[src/rtl/mem_ctrl.sv]
// Byte-serial memory controller: arbitrates instruction fetch and load/store onto an 8-bit RAM port.
// Reads complete N+2 cycles after acceptance and stores N+1 cycles after; requesters hold until their ready pulse.
module mem_ctrl #(
    parameter int ADDR_W = 32
) (
    input  logic              clk,
    input  logic              rst,
    input  logic              if_req,
    input  logic [ADDR_W-1:0] if_addr,
    output logic              if_ready,
    output logic [31:0]       if_data,
    input  logic              flush,
    input  logic              ls_req,
    input  logic              ls_we,
    input  logic [1:0]        ls_size,
    input  logic [ADDR_W-1:0] ls_addr,
    input  logic [31:0]       ls_wdata,
    output logic              ls_ready,
    output logic [31:0]       ls_rdata,
    input  logic [7:0]        mem_din,
    output logic [7:0]        mem_dout,
    output logic [ADDR_W-1:0] mem_a,
    output logic              mem_wr
);

    typedef enum logic [1:0] {IDLE, READ, WRITE, DONE} state_t;

    state_t            r_state;
    logic              r_src_ls;
    logic              r_last_ls;
    logic [ADDR_W-1:0] r_base;
    logic [2:0]        r_n;
    logic [2:0]        r_cnt;
    logic [31:0]       r_wdata;
    logic [31:0]       r_buf;

    logic              w_if_ok;
    logic              w_grant_ls;
    logic              w_accept;
    logic [2:0]        w_ls_n;
    logic [2:0]        w_next_k;
    logic [ADDR_W-1:0] w_next_a;
    logic [1:0]        w_bidx;
    logic [31:0]       w_asm;

    always_comb begin
        w_if_ok    = if_req & ~flush;
        w_grant_ls = ls_req & (~w_if_ok | ~r_last_ls);
        w_accept   = w_if_ok | ls_req;
        case (ls_size)
            2'b00:   w_ls_n = 3'd1;
            2'b01:   w_ls_n = 3'd2;
            default: w_ls_n = 3'd4;
        endcase
        w_next_k = r_cnt + 3'd1;
        w_next_a = r_base + ADDR_W'(w_next_k);
        // In READ, cycle r_cnt carries the byte addressed in cycle r_cnt-1.
        w_bidx   = r_cnt[1:0] - 2'd1;
        w_asm    = r_buf;
        w_asm[{w_bidx, 3'b000} +: 8] = mem_din;
    end

    always_ff @(posedge clk or negedge rst) begin
        if (!rst) begin
            r_state   <= IDLE;
            r_src_ls  <= 1'b0;
            r_last_ls <= 1'b0;
            r_base    <= '0;
            r_n       <= 3'd0;
            r_cnt     <= 3'd0;
            r_wdata   <= 32'd0;
            r_buf     <= 32'd0;
            if_ready  <= 1'b0;
            ls_ready  <= 1'b0;
            if_data   <= 32'd0;
            ls_rdata  <= 32'd0;
            mem_a     <= '0;
            mem_dout  <= 8'd0;
            mem_wr    <= 1'b0;
        end else begin
            case (r_state)
                IDLE: begin
                    if (w_accept) begin
                        r_src_ls  <= w_grant_ls;
                        r_last_ls <= w_grant_ls;
                        r_cnt     <= 3'd0;
                        r_buf     <= 32'd0;
                        if (w_grant_ls) begin
                            r_base  <= ls_addr;
                            mem_a   <= ls_addr;
                            r_n     <= w_ls_n;
                            r_wdata <= ls_wdata;
                            if (ls_we) begin
                                r_state  <= WRITE;
                                mem_wr   <= 1'b1;
                                mem_dout <= ls_wdata[7:0];
                            end else begin
                                r_state <= READ;
                            end
                        end else begin
                            r_base  <= if_addr;
                            mem_a   <= if_addr;
                            r_n     <= 3'd4;
                            r_state <= READ;
                        end
                    end
                end
                READ: begin
                    if (flush && !r_src_ls) begin
                        mem_a   <= '0;
                        r_state <= IDLE;
                    end else begin
                        r_cnt <= w_next_k;
                        if (r_cnt != 3'd0)
                            r_buf <= w_asm;
                        mem_a <= (w_next_k < r_n) ? w_next_a : '0;
                        if (r_cnt == r_n) begin
                            r_state <= DONE;
                            if (r_src_ls) begin
                                ls_rdata <= w_asm;
                                ls_ready <= 1'b1;
                            end else begin
                                if_data  <= w_asm;
                                if_ready <= 1'b1;
                            end
                        end
                    end
                end
                WRITE: begin
                    r_cnt <= w_next_k;
                    if (w_next_k < r_n) begin
                        mem_a    <= w_next_a;
                        mem_dout <= r_wdata[{w_next_k[1:0], 3'b000} +: 8];
                    end else begin
                        mem_a    <= '0;
                        mem_dout <= 8'd0;
                        mem_wr   <= 1'b0;
                        ls_ready <= 1'b1;
                        r_state  <= DONE;
                    end
                end
                default: begin
                    // Requests still high on this edge are deliberately not accepted.
                    if_ready <= 1'b0;
                    ls_ready <= 1'b0;
                    r_state  <= IDLE;
                end
            endcase
        end
    end

endmodule

[config.mk]
export PLATFORM = ihp-sg13g2
export DESIGN_NAME = mem_ctrl
export DESIGN_NICKNAME = d
export VERILOG_FILES = /design/src/rtl/mem_ctrl.sv
export SDC_FILE = /design/constraint.sdc
export NUM_CORES = 1
export LEC_CHECK = 0
export ABC_AREA = 1
export BUFFER_PORTS_ARGS = -buffer_cell sg13g2_buf_2
export CAP_MARGIN = 20
export CORE_ASPECT_RATIO = 1.4
export CORE_MARGIN = 25
export CORE_UTILIZATION = 38
export DETAILED_ROUTE_END_ITERATION = 6
export PLACE_DENSITY_LB_ADDON = 0.12
export REMOVE_ABC_BUFFERS = 1
export SYNTH_ARGS = -nofsm -noshare
export SYNTH_HDL_FRONTEND = slang
export SYNTH_SLANG_ARGS = --single-unit
export TNS_END_PERCENT = 50
[constraint.sdc]
create_clock -name clk -period 4.25 [get_ports clk]
set_clock_uncertainty 0.1 [all_clocks]
set_input_delay 0.85 -clock clk [delete_from_list [all_inputs] [get_ports clk]]
set_output_delay 0.85 -clock clk [all_outputs]
set_load 0.05 [all_outputs]
==> results of run 1 <==
==> per-layer routing <==
metal / up-vias / wire (µm) / global-route usage [%]
Metal5: - / 0 / 0
Metal4: 0 / 506 / 0.0606
Metal3: 100 / 19800 / 12.8
Metal2: 3668 / 21500 / 17.9
Metal1: 4286 / - / -
==> power by group <==
group | internal [mW] | switching, mW | total (mW)
Sequential | 3.98 | 0.313 | 4.29
Combinational | 0.984 | 2.03 | 3.01
Clock | 1.04 | 0.573 | 1.61
Total | 6.00 | 2.91 | 8.92
==> cells by family after synthesis <==
| group | Yosys count | share of synthesized area [%] |
|---|---|---|
| AOI/OAI and AO/OA | 224 | 11.9 |
| xor gates and xnor gates | 8 | 0.645 |
| buffers and inverters | 173 | 6.11 |
| muxes | 63 | 6.35 |
| DFF | 212 | 57.7 |
| and+or+nand+nor | 364 | 17.2 |
==> Yosys cell counts <==
master    count  area share [%]
nor2b_1       2            0.10
nor2_1       30             1.2
nor4_1        1           0.061
a22oi_1      30             1.8
a21o_1       17             1.2
buf_1        56             2.3
nand3b_1     19             1.3
nor3_2        4            0.36
nand2_2       3            0.18
nor2_2        1           0.061
inv_2         1           0.040
nor3_1        6            0.30
mux2_1       63             6.4
o21ai_1     143             7.2
dfrbpq_1    212              58
a21oi_1      34             1.7
inv_1       113             3.4
buf_8         3            0.39
xor2_1        4            0.32
xnor2_1       4            0.32
nand2b_1     54             2.7
nand2_1     147             5.9
nand3_1      91             4.6
nand4_1       6            0.36
==> critical path, delay by kind of cell (launching register included) <==
family / cells / cell delay [ns]
AO/OA/AOI/OAI: 1 / 0.08
buffers and inverters: 1 / 0.20
XOR/XNOR: 1 / 0.17
AND/OR/NAND/NOR: 14 / 2.23
flip-flops: 1 / 0.21
==> flip-flops by register name, indices dropped and copies added (netlist names), 8 cells and up <==
signal	cells
if_data	32
ls_rdata	32
mem_a	32
mem_dout	8
r_base	32
r_buf	32
r_wdata	32
==> metrics by stage <==
| stage | total power, mW | TNS, ns |
|---|---|---|
| after global routing | 9.39 | 0 |
| after floorplan | 6.29 | -15.02 |
| after global placement | 7.34 | 0 |
| after CTS | 8.99 | 0 |
| after detailed placement | 7.36 | 0 |
| final | 8.92 | 0 |
==> worst paths after layout <==
| path | start | slack, ns | to |
|---|---|---|---|
| worst max-delay path | r_cnt[0]$_DFFE_PN0P_ | 1.13 | mem_a[30]$_DFFE_PN0P_ |
| worst min-delay path | ls_rdata[1]$_DFFE_PN0P_ | 0.19 | ls_rdata[1]$_DFFE_PN0P_ |
| worst max register to register | r_cnt[0]$_DFFE_PN0P_ | 1.13 | mem_a[30]$_DFFE_PN0P_ |
| worst min register to register | ls_rdata[1]$_DFFE_PN0P_ | 0.19 | ls_rdata[1]$_DFFE_PN0P_ |
| max in group asynchronous | rst | 2.41 | r_buf[23]$_DFFE_PN0P_ |
| min in group asynchronous | rst | 0.84 | mem_a[19]$_DFFE_PN0P_ |
==> cell type report <==
class / count / area, µm²
Clock buffer: 33 / 1390
Sequential cell: 212 / 10400
Multi-Input combinational cell: 659 / 6510
Timing Repair Buffer: 329 / 2780
Inverter: 114 / 622
Fill cell: 2804 / 24700
Clock inverter: 1 / 10.9
==> run summary, run 1 <==
The floorplan step set the die height to 307 µm. Buffers inserted during clock tree synthesis total 32. The run gives 71900 µm² as the area of the die. The placed instance area came out at 20300 µm². Worst hold margin: 0.187 ns. The via count of the first global-routing pass is 8624, and the depth of the worst hold-timing path is 2. The fraction of layout cells with a size suffix above 1 came out at 19.4%. At the worst endpoint, the required time is 4.33 ns. The run gives 0 as the initial antenna violation count.

TritonCTS built the clock tree. In the post-route analysis, the smallest setup slack over all paths is 1.13 ns. At the placement stage, the worst setup path has a slack of 1.11 ns. The logs give 3 for the number of buffers between clock root and the deepest sink and 0 for the number of gates resized after cts. From left edge to right edge, the die measures 234 µm. The wire length of the first global-routing pass came out at 62200 µm. After the first detailed-routing iteration, the DRC count stood at 338. At the end of routability-driven placement, the weighted congestion stood at 0.558. Cells fill 46.7% of the core in the end. The total of warnings raised by yosys is 1, and the cell count after placement is 1314. The post-synthesis instance total was 1044. The tools report the peak supply drop as 8.94 mV.

The leakage power was 1660 nW; the site row count was 67. The area growth from synthesis to layout was 20.6%; the net total in the final layout was 1460. The final number of max-transition violations came out at 0. The total area inside the core boundary comes to 46400 µm². After synthesis the cells add up to 18000 µm². The run gives 219 as the number of ports placed on the die boundary. In this run the worst hold path is classified as flop to flop. The clock-pin slew on the worst setup and hold paths works out to 0.03 ns. The routed design could run at a clock period as short as 3.12 ns. For the number of clock sinks seen by CTS, the log shows 212.

Setup violations remaining at the end of the flow were counted as 0. STA classifies the critical path startpoint as a flop. Counting stages on the worst path, the most repeated cell is nand4_1. Derived from the worst setup path, the maximum achievable clock frequency is 320 MHz. Summed over all layers, the routed wires come to 41900 µm. The finished layout holds 1348 standard cells, fillers aside. The count of port buffers added during placement was 218; the largest stage delay on the critical path was 0.30 ns. The total via count after detailed routing is 8054, and the post-route cell area is 21700 µm². Entering global routing, the biggest net connects 9 pins. The number of well taps came out at 0.

Leaving out fill and tap cells, the most frequent cell in the layout is buf_2. Across the run, the number of max-cap violations was 0. Critical path class: flop to flop. The flip-flop and latch count after synthesis works out to 212. The sequential fraction of the synthesis area is 57.7%. The library cells used most frequently in the layout, excluding fill and tap cells, are buf_2 (218), dfrbpq_1 (212), nand2_1 (147). The tree is rooted in a buf_8.

The final critical-path share of the clock period was 73.5%. Iteration count of the initial detailed-routing pass: 4. STA classifies the critical path endpoint as a flop. Counting cells, the worst reg-to-reg path comes to 17.

The flow ran to the end, and the final reports show no timing, DRC or antenna violations. The H-tree level count came out at 2. Traced cell by cell, the critical path runs through buf_1 > xnor2_1 > nor2_1 > a21oi_1 > nand2_2 > nand4_1 > nor3_2 > nand4_1 > nor3_2 > nand4_1 > nor3_2 > nand4_1 > nor3_2 > nand4_1 > nand2_1 > nand2_1 > nand2_1.

At the worst endpoint, the arrival time is 3.20 ns. The hold buffer count at cts came out at 0. After detailed routing, the average wire length per cell comes to 31.1 µm.

The number of vias per cell is 5.97, and the number of library cell types mapped by synthesis is 24. For this run, design rule violations remaining after detail routing come to 0. The maximum fanout encountered on the critical timing path was 8. The total overflow left after global routing is 0. The clock insertion delay at the later pin of the skew report was 0.30 ns; the transition time of the tightest slew-check pin was 0.441 ns.

Setup repair after global routing left no endpoint under its margin. Power per unit of standard cell area: 411 nW/µm². Initial core utilization: 38.7%. The post-detailed-placement half-perimeter wirelength was 33700 µm; the count of endpoints failing hold in the final timing report was 0. The cell type of the slowest stage on the worst timing path was nand4_1. Number of max-fanout violations in the final report: 0. The normalized max-slew margin came out at 82.4%. The repair_antennas step left the layout with diodes totalling 0. Across every metal layer, demand over resource in global routing totals 7.58%.

Once the clock tree was built, the setup fixing pass inserted 0 buffers. Each instance of the synthesized netlist takes up on average 17.2 µm². Number of nets with antenna violations after detailed routing: 0.
(Power assumes the default switching activity.)
==> run 2: changes to the inputs <==
- ABC_AREA: 1 -> 0
- clock period: 4.25 -> 3 ns (I/O delays scaled with it)
==> run 2 against run 1 <==
  * Utilization shrank 0.60 points
  * Die area grew 2.5%
  * Worst hold slack lost 0.0067 ns
  * Combinational power grew 38%
  * Clock-buffer cell count is the same
  * Sequential share of layout area shrank 0.71 points
  * Area after synthesis grew 3.0%
  * Register-to-register slack lost 0.20 ns
  * Via count shrank 7.6%
  * Largest cell class unchanged
  * Highest routed layer unchanged
==> run summary, run 2 <==
TritonCTS built the clock tree. The power per unit of standard cell area came out at 562 nW/µm². The net count of the finished layout is 1308. The flow ran to the end, and the final reports show no timing, DRC or antenna violations.

The number of endpoints failing setup at the final stage is 0. The peak supply drop was 7.89 mV; the final critical-path share of the clock period was 69.0%. The tool flagged a number of max-cap violations equal to 0. The analysis attributes to cell leakage a power of 1750 nW. The floorplan step defined a die boundary enclosing 73700 µm². dfrbpq_1 is the most common cell in the netlist.

Synthesis handed over a netlist of 912 instances. The total of warnings raised by yosys is 1, and the total via count after detailed routing is 7444. After global routing the overflow that remains totals 0. Summing the sequential cell areas from Yosys gives 56.0% of the chip area. The number of library cell types mapped by synthesis was 34; the number of vias per cell was 6.22.

The site row count was 68. The mean routed wirelength per cell came out at 34.6 µm. Entering global routing, the biggest net connects 9 pins. Counting cells, the worst reg-to-reg path comes to 9.

The maximum fanout encountered on the critical timing path was 8; the clock-pin slew on the worst setup and hold paths was 0.03 ns. Leaving out fill and tap cells, the most frequent cell in the layout is buf_2. Synthesis inferred 212 register bits. The die is 311 µm tall.

The worst setup path is launched from a flop. After routing, the total negative slack on setup checks comes to 0 ns. The most used flip-flop cell after synthesis is dfrbpq_1.

The tightest min-delay check is of the flop to flop type. In this run the standard cell core region covers 47700 µm². CTS built an H-tree with a depth of 2.

The run gives 0 as the number of setup buffers added after CTS. The repair_antennas step left the layout with diodes totalling 0. The design received a total of 0 well taps at floorplan. The first detailed-routing pass took 4 iterations. The overall global routing resource usage was 7.32%; the number of ports placed on the die boundary was 219. For the wire length of the first global-routing pass, the log shows 61300 µm. Buffers inserted during clock tree synthesis total 32. For the worst setup path, the data required time is 3.08 ns. The first routing iteration left 289 violations. Along the worst hold path, the cell count comes to 2.

Summed over its instances, the top area cell type makes up 56.0% of the synthesized netlist area. A synthesized cell averages 20.3 µm². The slack of the worst reg-to-reg path was 0.93 ns; the number of fill cells in the layout was 2795. The tools report the final non-filler cell total as 1196.

The routed design has 41300 µm of wire. Leaving out fill and tap cells, the most frequent cells in the layout are buf_2 (221), dfrbpq_1 (212), mux2_1 (168). Measured against its own limit, the worst slew margin works out to 74.6%. For this run, global-route usage on Metal3 was measured as 12.2%. By area the synthesized netlist is led by dfrbpq_1 (56%), mux2_1 (16%), o21ai_1 (5.5%). Global routing consumed, on the Metal4 layer, 0% of the routing resources. The run gives 0 as the post-route DRC violation count. The run gives 0 as the final number of max-transition violations. The initial antenna violation count came out at 0. The share of the core filled with cells is 46.1%, and the weighted congestion at the end of routability-driven global placement is 0.550. The run gives 38.8% as the initial core utilization. The worst setup path is captured at a flop. The routed design could run at a clock period as short as 2.07 ns.

The area growth from synthesis to layout is 18.8%. For the worst-skew pair, the clock arrives at the later sink with an insertion delay of 0.30 ns. Fraction of layout cells with a size suffix above 1: 22.1%. Setup repair after global routing left no endpoint under its margin. The count of port buffers added during placement is 218, and the via count of the first global-routing pass is 8191. After legalization and detailed placement, the total HPWL measured 32800 µm. The floorplan step set the die width to 237 µm.

The cell accounting for the most synthesized area was dfrbpq_1. For the data arrival time of the critical path, the log shows 2.15 ns. By count the netlist is led by dfrbpq_1 (212), mux2_1 (168), o21ai_1 (113).

The number of nets with antenna violations after detailed routing is 0. The clock passes through at most 3 buffers. The logs give 0 for the number of max-fanout violations in the final report and 212 for the number of clock sinks seen by CTS.

For this run, global-route usage on Metal2 was measured as 17.6%. The number of gates resized after cts was 0; the summed instance area of the synthesized netlist was 18500 µm². The logs give 0 for the count of endpoints failing hold in the final timing report and 0 for the hold buffer count at cts. Based on the critical path, the design can be clocked at up to 483 MHz.

The worst setup path is of the flop to flop kind. At the pin with the least slew margin, the transition time is 0.636 ns. The root buffer cell chosen for the clock tree is buf_8. Metal2 is the most crowded layer.

Counting tap cells, the placed design contains a total of 1162 instances.
run 2: cell count changes in the layout (fill, tap and decap cells not counted), moves of 14 or more:
cell,delta
a22oi_1,-14
buf_1,-18
inv_1,-77
mux2_1,+105
nand2_1,-77
nand2b_1,-43
nand3_1,-78
nand3b_1,-17
nor2_1,+17
o21ai_1,-30
or2_1,+21
xnor2_1,+27
run 2: power breakdown:
part / internal (mW) / total, mW / switching (mW)
Combinational: 1.61 / 4.15 / 2.55
Sequential: 5.47 / 5.94 / 0.464
Clock: 1.47 / 2.29 / 0.814
run 2: cells by family after synthesis:
group,Yosys count,synth area share [%]
compound gates,172,8.80
xor+xnor,37,2.90
buf+inv,100,4.27
flops,212,56.0
mux,176,18.1
simple gates,215,9.92
run 2: worst max-delay path, stage by stage (launching register included):
cell and delay (ns):
dfrbpq_1 0.18, buf_1 0.17, buf_1 0.18, xor2_1 0.09
nor4_1 0.23, and2_1 0.19, nand2_2 0.15, buf_1 0.23
buf_1 0.25, mux2_1 0.18
run 2: worst paths after layout:
check / start / to
worst max-delay path: r_cnt[1]$_DFFE_PN0P_ / if_data[2]$_DFFE_PN0P_
worst min-delay path: r_buf[1]$_DFFE_PN0P_ / r_buf[1]$_DFFE_PN0P_
worst max register to register: r_cnt[1]$_DFFE_PN0P_ / if_data[2]$_DFFE_PN0P_
worst min register to register: r_buf[1]$_DFFE_PN0P_ / r_buf[1]$_DFFE_PN0P_
max in group asynchronous: rst / r_wdata[10]$_DFFE_PN0P_
min in group asynchronous: rst / r_base[1]$_DFFE_PN0P_
run 2: stage by stage:
stage | cell area, µm² | hold slack [ns] | setup slack [ns] | power [mW]
finish | 22000 | 0.180 | 0.930 | 12.4
global placement | 20600 | 0.172 | 0.800 | 10.2
floorplan | 17900 | 0.162 | 0.247 | 8.79
CTS | 22000 | 0.184 | 0.892 | 12.5
global route | 22000 | 0.201 | 0.711 | 13.0
detailed placement | 20600 | 0.177 | 0.761 | 10.2
run 2: cell type report:
class	count	area, µm²	area share (%)
clock buffer	33	1390	6.30
multi-input combinational	600	7360	33.4
clock inverter	1	10.9	0.0494
inverter	36	196	0.890
timing repair buffer	314	2680	12.2
sequential	212	10400	47.2
run 2: per-layer routing:
| layer | vias up | share of wire, % | routed length, µm |
|---|---|---|---|
| Metal4 | 0 | 0.86 | 354 |
| Metal5 | - | 0 | 0 |
| Metal2 | 3465 | 53 | 21800 |
| Metal1 | 3925 | - | - |
| Metal3 | 54 | 46 | 19200 |
==> run 3: changes to the inputs <==
- ABC_AREA: 0 -> 1
- clock period: 3 -> 1.7 ns (I/O delays scaled with it)
==> run 3 against run 2 <==
  * The flow now finishes with violations (setup timing)
  * Setup slack lost 1.6 ns
  * Die area shrank 2.4%
  * Power grew 86%
  * Combinational power grew 100%
  * Via count grew 12%
  * Routed wire length grew 2.7%
  * Critical endpoint is now mem_a[30]$_DFFE_PN0P_
  * Largest power group unchanged
  * Non-clock buffer count grew 121
  * Clock power grew 76%
  * Flip-flop and latch count is the same
  * Utilization grew 3.7 points
==> run summary, run 3 (synthesis results as in run 1) <==
After the first detailed-routing iteration, the DRC count stood at 393. Before antenna repair, the detailed router went through 4 iterations. The tools report the number of max-fanout violations in the final report as 0. 0 antenna diodes ended up in the layout. In the global route stage, overall resource usage came out at 7.69%. The data arrival time of the critical path is 2.44 ns. The worst setup path is captured at a flop. The path with the worst hold slack has its endpoint at r_n[1]$_DFFE_PN0P_. The run gives -0.660 ns as the final worst setup slack. The critical path class is flop to flop.

The logs give 21500 µm² for the placed instance area and 0 for the number of max-cap violations. After clock tree synthesis, the flow added hold-fix buffers numbering 0. TritonCTS built the clock tree.

For this configuration, the core starts out at a cell density of 38.7%. The logs give 67 for the site row count and 23100 µm² for the post-route cell area. For the via count of the first global-routing pass, the log shows 9011. Counting the fill cells in the layout gives 2686. The startpoint identified for the worst register-to-register timing path is r_cnt[0]$_DFFE_PN0P_.

At the later pin of the worst-skew pair, clock insertion delay measures 0.31 ns. The depth of the worst hold-timing path was 3; the number of vias per cell was 5.71. After the last flow step, the layout net total stands at 1566. Setup repair after global routing could not meet its margin everywhere. Based on the critical path, the design can be clocked at up to 424 MHz. The number of clock sinks seen by CTS was 212. The detail route stage leaves a number of antenna-violating nets equal to 0.

The worst setup path is launched from a flop. The logs give 34200 µm for the post-detailed-placement half-perimeter wirelength and 13.5 mV for the peak supply drop. At the pin with the least slew margin, the transition time is 0.268 ns. The clock-pin slew on the worst setup and hold paths works out to 0.03 ns.

The wire length of the first global-routing pass was 63500 µm; the register area was 10400 µm². The worst hold path begins at ls_size[0]. The end of the worst register-to-register path was mem_a[30]$_DFFE_PN0P_.

Summing all multi-input logic gate instances after layout gives 6570 µm². The tools report the total via count after detailed routing as 8301. Across the placement rows, the number of tap cells is 0. The normalized max-slew margin is 89.3%, and the routed wire length is 42500 µm. Entering global routing, the biggest net connects 9 pins. For the number of endpoints failing setup at the final stage, the log shows 20. The tools report the cell count after placement as 1407. The final reports fail on setup timing.

The width of the chip is 234 µm, and the number of ports placed on the die boundary is 219. For the placeable core area, the log shows 46400 µm². The master cell of the clock root buffer was buf_8. Summed over all cells, the static leakage comes to 1610 nW.

In the routed design, unresolved DRC markers number 0. In this run the worst path has a maximum fanout of 6. Clock tree synthesis inserted a total of 32 buffers. The mean routed wirelength per cell was 29.2 µm; the power per unit of standard cell area was 997 nW/µm². The count of endpoints failing hold in the final timing report came out at 0. Relative to the synthesized area, the layout overhead comes to 28.6%. STA puts the critical path data required time at 1.79 ns. Share of the core filled with cells: 49.8%.

The area of the die is 71900 µm², and the slack of the worst reg-to-reg path is -0.66 ns. For the initial antenna violation count, the log shows 0. The depth of the worst register-to-register path works out to 20. The clock period minus final worst setup slack is 2.36 ns, and the final non-filler cell total is 1454. The die height came out at 307 µm.

The count of port buffers added during placement is 218, and the final sum of negative setup slack is -9.09 ns. The flow ran to the end, but the final reports show violations. The final critical-path share of the clock period is 139%.

The top cell types in the final layout, fill and taps aside, are buf_2 (258), dfrbpq_1 (210), o21ai_1 (143). Global routing finished with a remaining overflow of 0. The clock passes through at most 3 buffers. The H-tree level count was 2. Weighted congestion at the end of routability-driven global placement: 0.572. The min-delay analysis places its worst path in the category input port to flop. The most common cell after layout, fill and taps aside was buf_2. The final number of max-transition violations was 0.

Of the cells placed in the final design, the portion with a size suffix greater than 1 is 25.2%.
## run 3: changes by cell type in the layout (fill, tap and decap cells not counted), moves of 23 or more
cell | previous run | this run
nand2b_1 | 11 | 54
buf_8 | 5 | 28
xnor2_1 | 31 | 4
inv_1 | 36 | 107
nor2_1 | 47 | 22
o21ai_1 | 113 | 143
nand3_1 | 13 | 91
nand2_1 | 70 | 142
mux2_1 | 168 | 63
buf_1 | 93 | 136
buf_2 | 221 | 258
## run 3: critical path, stage by stage, from the launching register on
cell      delay [ns]
dfrbpq_2        0.20
nand2_2         0.06
xnor2_1         0.14
inv_2           0.05
nand2_2         0.05
nand2_2         0.04
nand4_1         0.13
nor3_2          0.12
nand4_1         0.14
buf_2           0.11
nor3_2          0.10
nand4_1         0.10
buf_2           0.11
nor3_2          0.08
nand4_1         0.18
nor3_2          0.13
buf_8           0.11
nand4_1         0.13
nand2_1         0.07
nand2_1         0.05
nand2_1         0.03
## run 3: how the worst max path moves through the flow
stage	startpoint	endpoint	slack (ns)	depth (start not counted)
2_1_floorplan	flush	r_buf[10]$_DFFE_PN0P_	-2.51	7
3_3_place_gp	r_cnt[0]$_DFFE_PN0P_	mem_a[30]$_DFFE_PN0P_	-0.69	18
3_5_place_dp	r_cnt[0]$_DFFE_PN0P_	mem_a[30]$_DFFE_PN0P_	-0.77	18
4_1_cts	r_cnt[0]$_DFFE_PN0P_	mem_a[30]$_DFFE_PN0P_	-0.72	19
5_1_grt	r_cnt[0]$_DFFE_PN0P_	mem_a[28]$_DFFE_PN0P_	-0.86	20
6_report	r_cnt[0]$_DFFE_PN0P_	mem_a[30]$_DFFE_PN0P_	-0.66	20
## run 3: final cells by class
cell class                 instances  area share (%)
inverter                         114            2.75
clock buffer                      33            6.00
clock inverter                     1          0.0471
multi-input combinational        659            28.4
sequential                       212            44.9
timing repair buffer             435            17.9
## run 3: what timing repair did
action,in CTS,in global routing
setup buffers,26,4
endpoints found under the setup margin,26,37
resized for setup,22,13
pin swaps,11,14
hold endpoints to repair,0,0
## run 3: routing by layer
metal   vias to the layer above  track usage [%]  wire, µm
Metal4                        6           0.0909       531
Metal5                        -                0        24
Metal3                       90             12.8     19700
Metal1                     4495                -         -
Metal2                     3710             18.4     22200
## run 3: stage by stage
stage	worst slack, ns	hold slack [ns]	total power, mW
detailed placement	-0.767	0.179	19.1
CTS	-0.716	0.0869	23.2
global route	-0.861	0.0876	24.3
floorplan	-2.51	0.178	15.6
finish	-0.660	0.114	23.1
global placement	-0.693	0.177	19.0
## run 3: report_power, final
group	internal (mW)	switching (mW)
registers	9.94	0.757
logic	3.07	5.25
clock network	2.60	1.43
